===== src/rtl/ppt_pkg.sv =====
// Shared definitions for the multi-channel pulse train generator:
// configuration field selects and the per-channel state encoding.
package ppt_pkg;

    localparam logic [1:0] SEL_PERIOD = 2'd0;
    localparam logic [1:0] SEL_WIDTH  = 2'd1;
    localparam logic [1:0] SEL_COUNT  = 2'd2;
    localparam logic [1:0] SEL_PHASE  = 2'd3;

    typedef enum logic [1:0] {
        IDLE  = 2'd0,
        PHASE = 2'd1,
        RUN   = 2'd2,
        DONE  = 2'd3
    } ch_state_t;

endpackage


===== src/rtl/ppt_channel.sv =====
// One pulse train channel: shadow/active configuration, phase delay,
// period counter and emitted-pulse counter.
module ppt_channel
    import ppt_pkg::*;
#(
    parameter int CW = 16
) (
    input  logic          clk,
    input  logic          rst_n,
    input  logic          tick,
    input  logic          cfg_we,
    input  logic [1:0]    cfg_sel,
    input  logic [CW-1:0] cfg_data,
    input  logic          mode,
    input  logic          start,
    input  logic          stop,
    output logic          pulse_out,
    output logic          busy,
    output logic          done,
    output logic [CW-1:0] emitted
);

    logic [CW-1:0] sh_period, sh_width, sh_count, sh_phase;
    logic [CW-1:0] act_period, act_width, act_count;
    logic [CW-1:0] act_period_nx, act_width_nx, act_count_nx;
    logic          act_mode, act_mode_nx;
    ch_state_t     state, state_nx;
    logic [CW-1:0] pc, pc_nx, ph_cnt, ph_cnt_nx, emitted_nx, em_inc;
    logic          lead, lead_nx, pulse_nx, done_nx, accept;

    // NOTE: configuration registers get a reset value; they are a handful of flops, not a memory array.
    always_ff @(posedge clk or negedge rst_n) begin
        if (!rst_n) begin
            sh_period <= '0;
            sh_width  <= '0;
            sh_count  <= '0;
            sh_phase  <= '0;
        end else if (cfg_we) begin
            case (cfg_sel)
                SEL_PERIOD: sh_period <= cfg_data;
                SEL_WIDTH:  sh_width  <= cfg_data;
                SEL_COUNT:  sh_count  <= cfg_data;
                default:    sh_phase  <= cfg_data;
            endcase
        end
    end

    assign accept = start && !stop && (sh_period >= CW'(2));
    assign em_inc = (emitted == '1) ? emitted : emitted + 1'b1;

    // NOTE: every output of this block is defaulted first so no path leaves a value unassigned (no latches).
    always_comb begin
        state_nx      = state;
        act_period_nx = act_period;
        act_width_nx  = act_width;
        act_count_nx  = act_count;
        act_mode_nx   = act_mode;
        pc_nx         = pc;
        ph_cnt_nx     = ph_cnt;
        emitted_nx    = emitted;
        lead_nx       = lead;
        pulse_nx      = pulse_out;
        done_nx       = done;

        if (stop) begin
            state_nx = IDLE;
            pulse_nx = 1'b0;
            lead_nx  = 1'b0;
        end else if (accept) begin
            act_period_nx = sh_period;
            act_width_nx  = sh_width;
            act_count_nx  = sh_count;
            act_mode_nx   = mode;
            pc_nx         = '0;
            ph_cnt_nx     = sh_phase;
            emitted_nx    = '0;
            lead_nx       = 1'b0;
            done_nx       = 1'b0;
            if (!mode && (sh_count == '0)) begin
                state_nx = DONE;
                done_nx  = 1'b1;
                pulse_nx = 1'b0;
            end else if (sh_phase != '0) begin
                state_nx = PHASE;
                pulse_nx = 1'b0;
            end else begin
                state_nx = RUN;
                pulse_nx = (sh_width != '0);
            end
        end else if (tick) begin
            case (state)
                PHASE: begin
                    if (ph_cnt == CW'(1)) begin
                        state_nx = RUN;
                        lead_nx  = 1'b1;
                    end
                    ph_cnt_nx = ph_cnt - 1'b1;
                end
                RUN: begin
                    // After a phase delay, the first RUN tick only opens period 0.
                    if (lead) begin
                        lead_nx  = 1'b0;
                        pc_nx    = '0;
                        pulse_nx = (act_width != '0);
                    end else if (pc == act_period - 1'b1) begin
                        pc_nx      = '0;
                        emitted_nx = em_inc;
                        if (!act_mode && (em_inc == act_count)) begin
                            state_nx = DONE;
                            done_nx  = 1'b1;
                            pulse_nx = 1'b0;
                        end else begin
                            pulse_nx = (act_width != '0);
                        end
                    end else begin
                        pc_nx    = pc + 1'b1;
                        pulse_nx = (pc_nx < act_width);
                    end
                end
                default: ;
            endcase
        end
    end

    // NOTE: sequential state uses non-blocking assignments so all registers update together.
    always_ff @(posedge clk or negedge rst_n) begin
        if (!rst_n) begin
            state      <= IDLE;
            act_period <= '0;
            act_width  <= '0;
            act_count  <= '0;
            act_mode   <= 1'b0;
            pc         <= '0;
            ph_cnt     <= '0;
            emitted    <= '0;
            lead       <= 1'b0;
            pulse_out  <= 1'b0;
            done       <= 1'b0;
        end else begin
            state      <= state_nx;
            act_period <= act_period_nx;
            act_width  <= act_width_nx;
            act_count  <= act_count_nx;
            act_mode   <= act_mode_nx;
            pc         <= pc_nx;
            ph_cnt     <= ph_cnt_nx;
            emitted    <= emitted_nx;
            lead       <= lead_nx;
            pulse_out  <= pulse_nx;
            done       <= done_nx;
        end
    end

    assign busy = (state == PHASE) || (state == RUN);

endmodule


===== src/rtl/ppt_channel_array.sv =====
// NCH independent pulse train channels sharing one clock and prescaler tick;
// the top only decodes configuration writes and muxes the readback count.
module ppt_channel_array
    import ppt_pkg::*;
#(
    parameter int NCH = 4,
    parameter int CW  = 16,
    parameter int CHW = (NCH > 1) ? $clog2(NCH) : 1
) (
    input  logic           clk,
    input  logic           rst_n,
    input  logic           tick,
    input  logic           cfg_we,
    input  logic [CHW-1:0] cfg_ch,
    input  logic [1:0]     cfg_sel,
    input  logic [CW-1:0]  cfg_data,
    input  logic [NCH-1:0] mode,
    input  logic [NCH-1:0] start,
    input  logic [NCH-1:0] stop,
    input  logic [CHW-1:0] rd_ch,
    output logic [NCH-1:0] pulse_out,
    output logic [NCH-1:0] busy,
    output logic [NCH-1:0] done,
    output logic [CW-1:0]  rd_count
);

    logic [CW-1:0] emitted [NCH];

    for (genvar i = 0; i < NCH; i++) begin : g_ch
        logic ch_we;
        assign ch_we = cfg_we && (cfg_ch == CHW'(i));

        ppt_channel #(.CW(CW)) u_ch (
            .clk       (clk),
            .rst_n     (rst_n),
            .tick      (tick),
            .cfg_we    (ch_we),
            .cfg_sel   (cfg_sel),
            .cfg_data  (cfg_data),
            .mode      (mode[i]),
            .start     (start[i]),
            .stop      (stop[i]),
            .pulse_out (pulse_out[i]),
            .busy      (busy[i]),
            .done      (done[i]),
            .emitted   (emitted[i])
        );
    end

    // Indices with no channel behind them fall through to zero.
    always_comb begin
        rd_count = '0;
        for (int i = 0; i < NCH; i++) begin
            if (rd_ch == CHW'(i)) rd_count = emitted[i];
        end
    end

endmodule


===== config.mk =====
export PLATFORM = asap7
export DESIGN_NAME = ppt_channel_array
export DESIGN_NICKNAME = d
export VERILOG_FILES = /design/src/rtl/ppt_pkg.sv /design/src/rtl/ppt_channel.sv /design/src/rtl/ppt_channel_array.sv
export SDC_FILE = /design/constraint.sdc
export NUM_CORES = 2
export LEC_CHECK = 0
export CAP_MARGIN = 30
export CELL_PAD_IN_SITES_DETAIL_PLACEMENT = 0
export CELL_PAD_IN_SITES_GLOBAL_PLACEMENT = 2
export CORE_MARGIN = 2
export CORE_UTILIZATION = 48
export CORNER = BC
export CTS_BUF_LIST = BUFx16f_ASAP7_75t_R
export DETAILED_ROUTE_END_ITERATION = 6
export DONT_BUFFER_PORTS = 1
export PLACE_DENSITY = 0.84
export SLEW_MARGIN = 20
export SYNTH_ARGS = -nofsm -noshare
export SYNTH_HDL_FRONTEND = slang
export SYNTH_SLANG_ARGS = --single-unit

===== constraint.sdc =====
# times in ps, capacitances in fF
create_clock -name clk -period 480 [get_ports clk]
set_input_delay 24 -clock clk [delete_from_list [all_inputs] [get_ports clk]]
set_output_delay 24 -clock clk [all_outputs]
set_load 1 [all_outputs]

==> run_results.csv <==
group,metric,value,unit
sta,tightestPinTransition,261.0,ps
placement,hpwl,8.864,mm
run,drv_cap,0,
floorplan,rows,126,
logic_synthesis,synth_top_area_share,44.24,%
logic_synthesis,yosysUniqueCellTypes,47,
hold_path,holdPathEnd,"g_ch[0].u_ch.sh_count[1]",
floorplan,start_util,48.69,%
sta,skew,8.363,ps
setup_path,crit_type,"reg2reg",
sta,hold_viol,0,
sta,finalWorstSetupSlack,88.61,ps
setup_path,cp-start-kind,"register",
global_route,grt_start_max_net_pins,114,
sta,slew_violations,0,
setup_path,regToRegEndpoint,"g_ch[1].u_ch.emitted[9]",
clocking,clk_pin_slew,16,ps
route,dr.pass1.iters,4,
route,num_vias,39590,
global_route,overflow,0,
logic_synthesis,yosys-top-cells-count,"664 x DFFASRHQNx1, 430 x AO21x1, 286 x NOR2x1, 263 x OA21x2, 256 x NAND2x1",
setup_path,crit_path_start,"g_ch[1].u_ch.act_period[1]",
clocking,post-cts-setup-buffers,0,
logic_synthesis,synth_cells,3933,
layout,fillers,6334,
layout,antenna_cells,0,
route,vias_per_cell,8.181,
route,wl_per_cell,2.786,um
placement,io_buffers,0,
hold_path,hold_path_depth,3,
route,drt-total-wl,13.49,mm
hold_path,hp-class,"in2reg",
layout,drive_gt1_share,21.44,%
placement,place_area,592.9,um^2
logic_synthesis,synth-main-ff-cell,"DFFASRHQNx1",
sta,timing.setup.tns,0,ps
layout,postLayoutCellArea,616.1,um^2
route,antenna_left,0,
route,post-route-drc-count,0,
clocking,cts_buffers,39,
layout,multi_input_area,286.6,um^2
floorplan,die_h,38.43,um
clocking,root_buffer,"BUFx16f",
sta,finalSetupViolCount,0,
floorplan,core,1168,um^2
setup_path,reg2reg_from,"g_ch[1].u_ch.act_period[1]",
logic_synthesis,seq_area_frac_synth,44.24,%
hold_path,hold_path.startpoint,"cfg_ch[1]",
clocking,cts_tree,"done",
power,p_leak,317.0,nW
setup_path,end_kind,"register",
setup_path,ff2ff_setup_slack,89,ps
logic_synthesis,ys_ff_latch,664,
sta,min_period_over_period,81.54,%
logic_synthesis,syn_area,568.9,um^2
clocking,cts_buffer_depth,3,
global_route,grt.total_usage,10.60,%
setup_path,crit_required,527,ps
logic_synthesis,async_flop_share,100.0,%
layout,layout.area.seq,251.7,um^2
power,ir_worst_vdd,4.748,mV
global_route,grt_pass1_vias,33710,
global_route,grt_pass1_wl,20.04,mm
logic_synthesis,avgSynthCellArea,0.1447,um^2
floorplan,die_area,1477,um^2
clocking,insertion_delay,67,ps
floorplan,ios,66,
setup_path,cp.arrival,438,ps
logic_synthesis,yosysMostFrequentCell,"DFFASRHQNx1",
clocking,cts_max_level,2,
outcome,status,"finished clean",
sta,rsz0062_at_grt,"false",
floorplan,dieWidth,38.43,um
logic_synthesis,synth_area_leader_cell,"DFFASRHQNx1",
layout,area_growth,8.295,%
layout,nets,4536,
setup_path,reg2reg_depth,10,
power,powerDensity,10340,nW/um^2
logic_synthesis,yosys_warnings,1,
sta,relSlewSlack,18.44,%
logic_synthesis,ys_top_cells_by_area,"DFFASRHQNx1 44%, AO21x1 6.6%, OA21x2 4.7%",
setup_path,path_max_fanout,21,
placement,dpl_worst_slack,98.27,ps
placement,place.gp.congestion,0.5639,
sta,max_freq,2555,MHz
route,drtIter0Drc,1235,
clocking,cts_sinks,664,
sta,fin_crit,391.4,ps
[placed cells by master (no fill, tap or decap), drive strengths merged, types with 71 or more instances in the layout]
| master | instances |
|---|---|
| AND2 | 139 |
| AND3 | 228 |
| AND4 | 117 |
| AO21 | 430 |
| AOI21 | 190 |
| BUF | 173 |
| DFFASRHQN | 664 |
| INV | 265 |
| NAND2 | 257 |
| NOR2 | 286 |
| OA21 | 263 |
| OA211 | 71 |
| OAI21 | 79 |
| OR3 | 115 |
| TIEHI | 664 |
| XNOR2 | 144 |
[metal layers]
| metal | wire length, um | up-vias | GRT usage, % |
|---|---|---|---|
| M4 | 1272 | 168 | 1.984 |
| M5 | 257 | 6 | 1.575 |
| M2 | 5339 | 23150 | 26.78 |
| M6 | 0 | 6 | 0 |
| M1 | - | 14200 | - |
| M7 | 13 | - | 0.06734 |
| M3 | 6602 | 2065 | 21.38 |
[cells by family (layout without fill, tap and decap cells)]
kind of cell             after synthesis  in the layout  share of synthesized area, %
flip-flops                           664            664                         44.24
AND/OR/NAND/NOR                     1353           1353                         22.06
AO/OA/AOI/OAI                       1186           1186                         22.20
other                                  1            664                      0.007688
XOR/XNOR                             208            208                         5.868
buffers and inverters                511            439                         5.392
adder cells (fa/ha/maj)               10             10                        0.2306
[power breakdown]
group | internal [W] | total (W) | switching (W)
logic | 0.00100 | 0.00175 | 0.000751
clock network | 0.000806 | 0.00160 | 0.000792
registers | 0.00240 | 0.00302 | 0.000617
[state kept, by name, summed over array words and instances, names as in the netlist, 8 cells and up]
name,count
g_ch.u_ch.sh_width,64
g_ch.u_ch.act_width,64
g_ch.u_ch.emitted,64
g_ch.u_ch.pc,64
g_ch.u_ch.state,8
g_ch.u_ch.sh_count,64
g_ch.u_ch.sh_period,64
g_ch.u_ch.act_count,64
g_ch.u_ch.ph_cnt,64
g_ch.u_ch.act_period,64
g_ch.u_ch.sh_phase,64
[worst max path at each step]
stage	endpoint	slack [ps]	depth (start not counted)
after floorplan	g_ch[1].u_ch.emitted[9]	147	12
after detailed placement	g_ch[1].u_ch.emitted[9]	98	10
after global routing	g_ch[1].u_ch.emitted[9]	77	10
after global placement	g_ch[1].u_ch.emitted[9]	100	10
final	g_ch[1].u_ch.emitted[9]	89	10
after CTS	g_ch[1].u_ch.emitted[9]	92	10
[critical path, cell delays in order, from the launching register on]
cell,delay [ps]
DFFASRHQNx1,53
AND4x1,45
AND5x1,41
XNOR2x2,27
OA211x2,22
NOR2x1,9
AND5x1,41
AO21x1,25
NAND2x1,44
OR5x1,44
OAI21x1,7
[timing repair]
action,in CTS,in global routing
setup endpoints to repair,0,0
hold buffers,82,4
endpoints found under the hold margin,485,12
[cell type report]
class | count | share of cell area (%)
timing repair buffer | 132 | 2.217
multi-input combinational | 2757 | 46.52
sequential | 664 | 40.85
inverter | 240 | 1.704
tap | 316 | 1.496
tie | 664 | 4.714
clock buffer | 41 | 2.134
clock inverter | 26 | 0.3597
[stage by stage]
step                hold WS [ps]  std cells  total power (W)  util [%]
finish                     6.697       4840         0.006374     52.73
global route               1.717       4840         0.006569     52.73
CTS                      0.02069       4830         0.006384     52.58
detailed placement         20.04       4681         0.004748     50.74
global placement           19.96       4670         0.004736     50.53
floorplan                  7.097       4596         0.004549         -
Note: power is estimated with default switching activity, not from simulation.
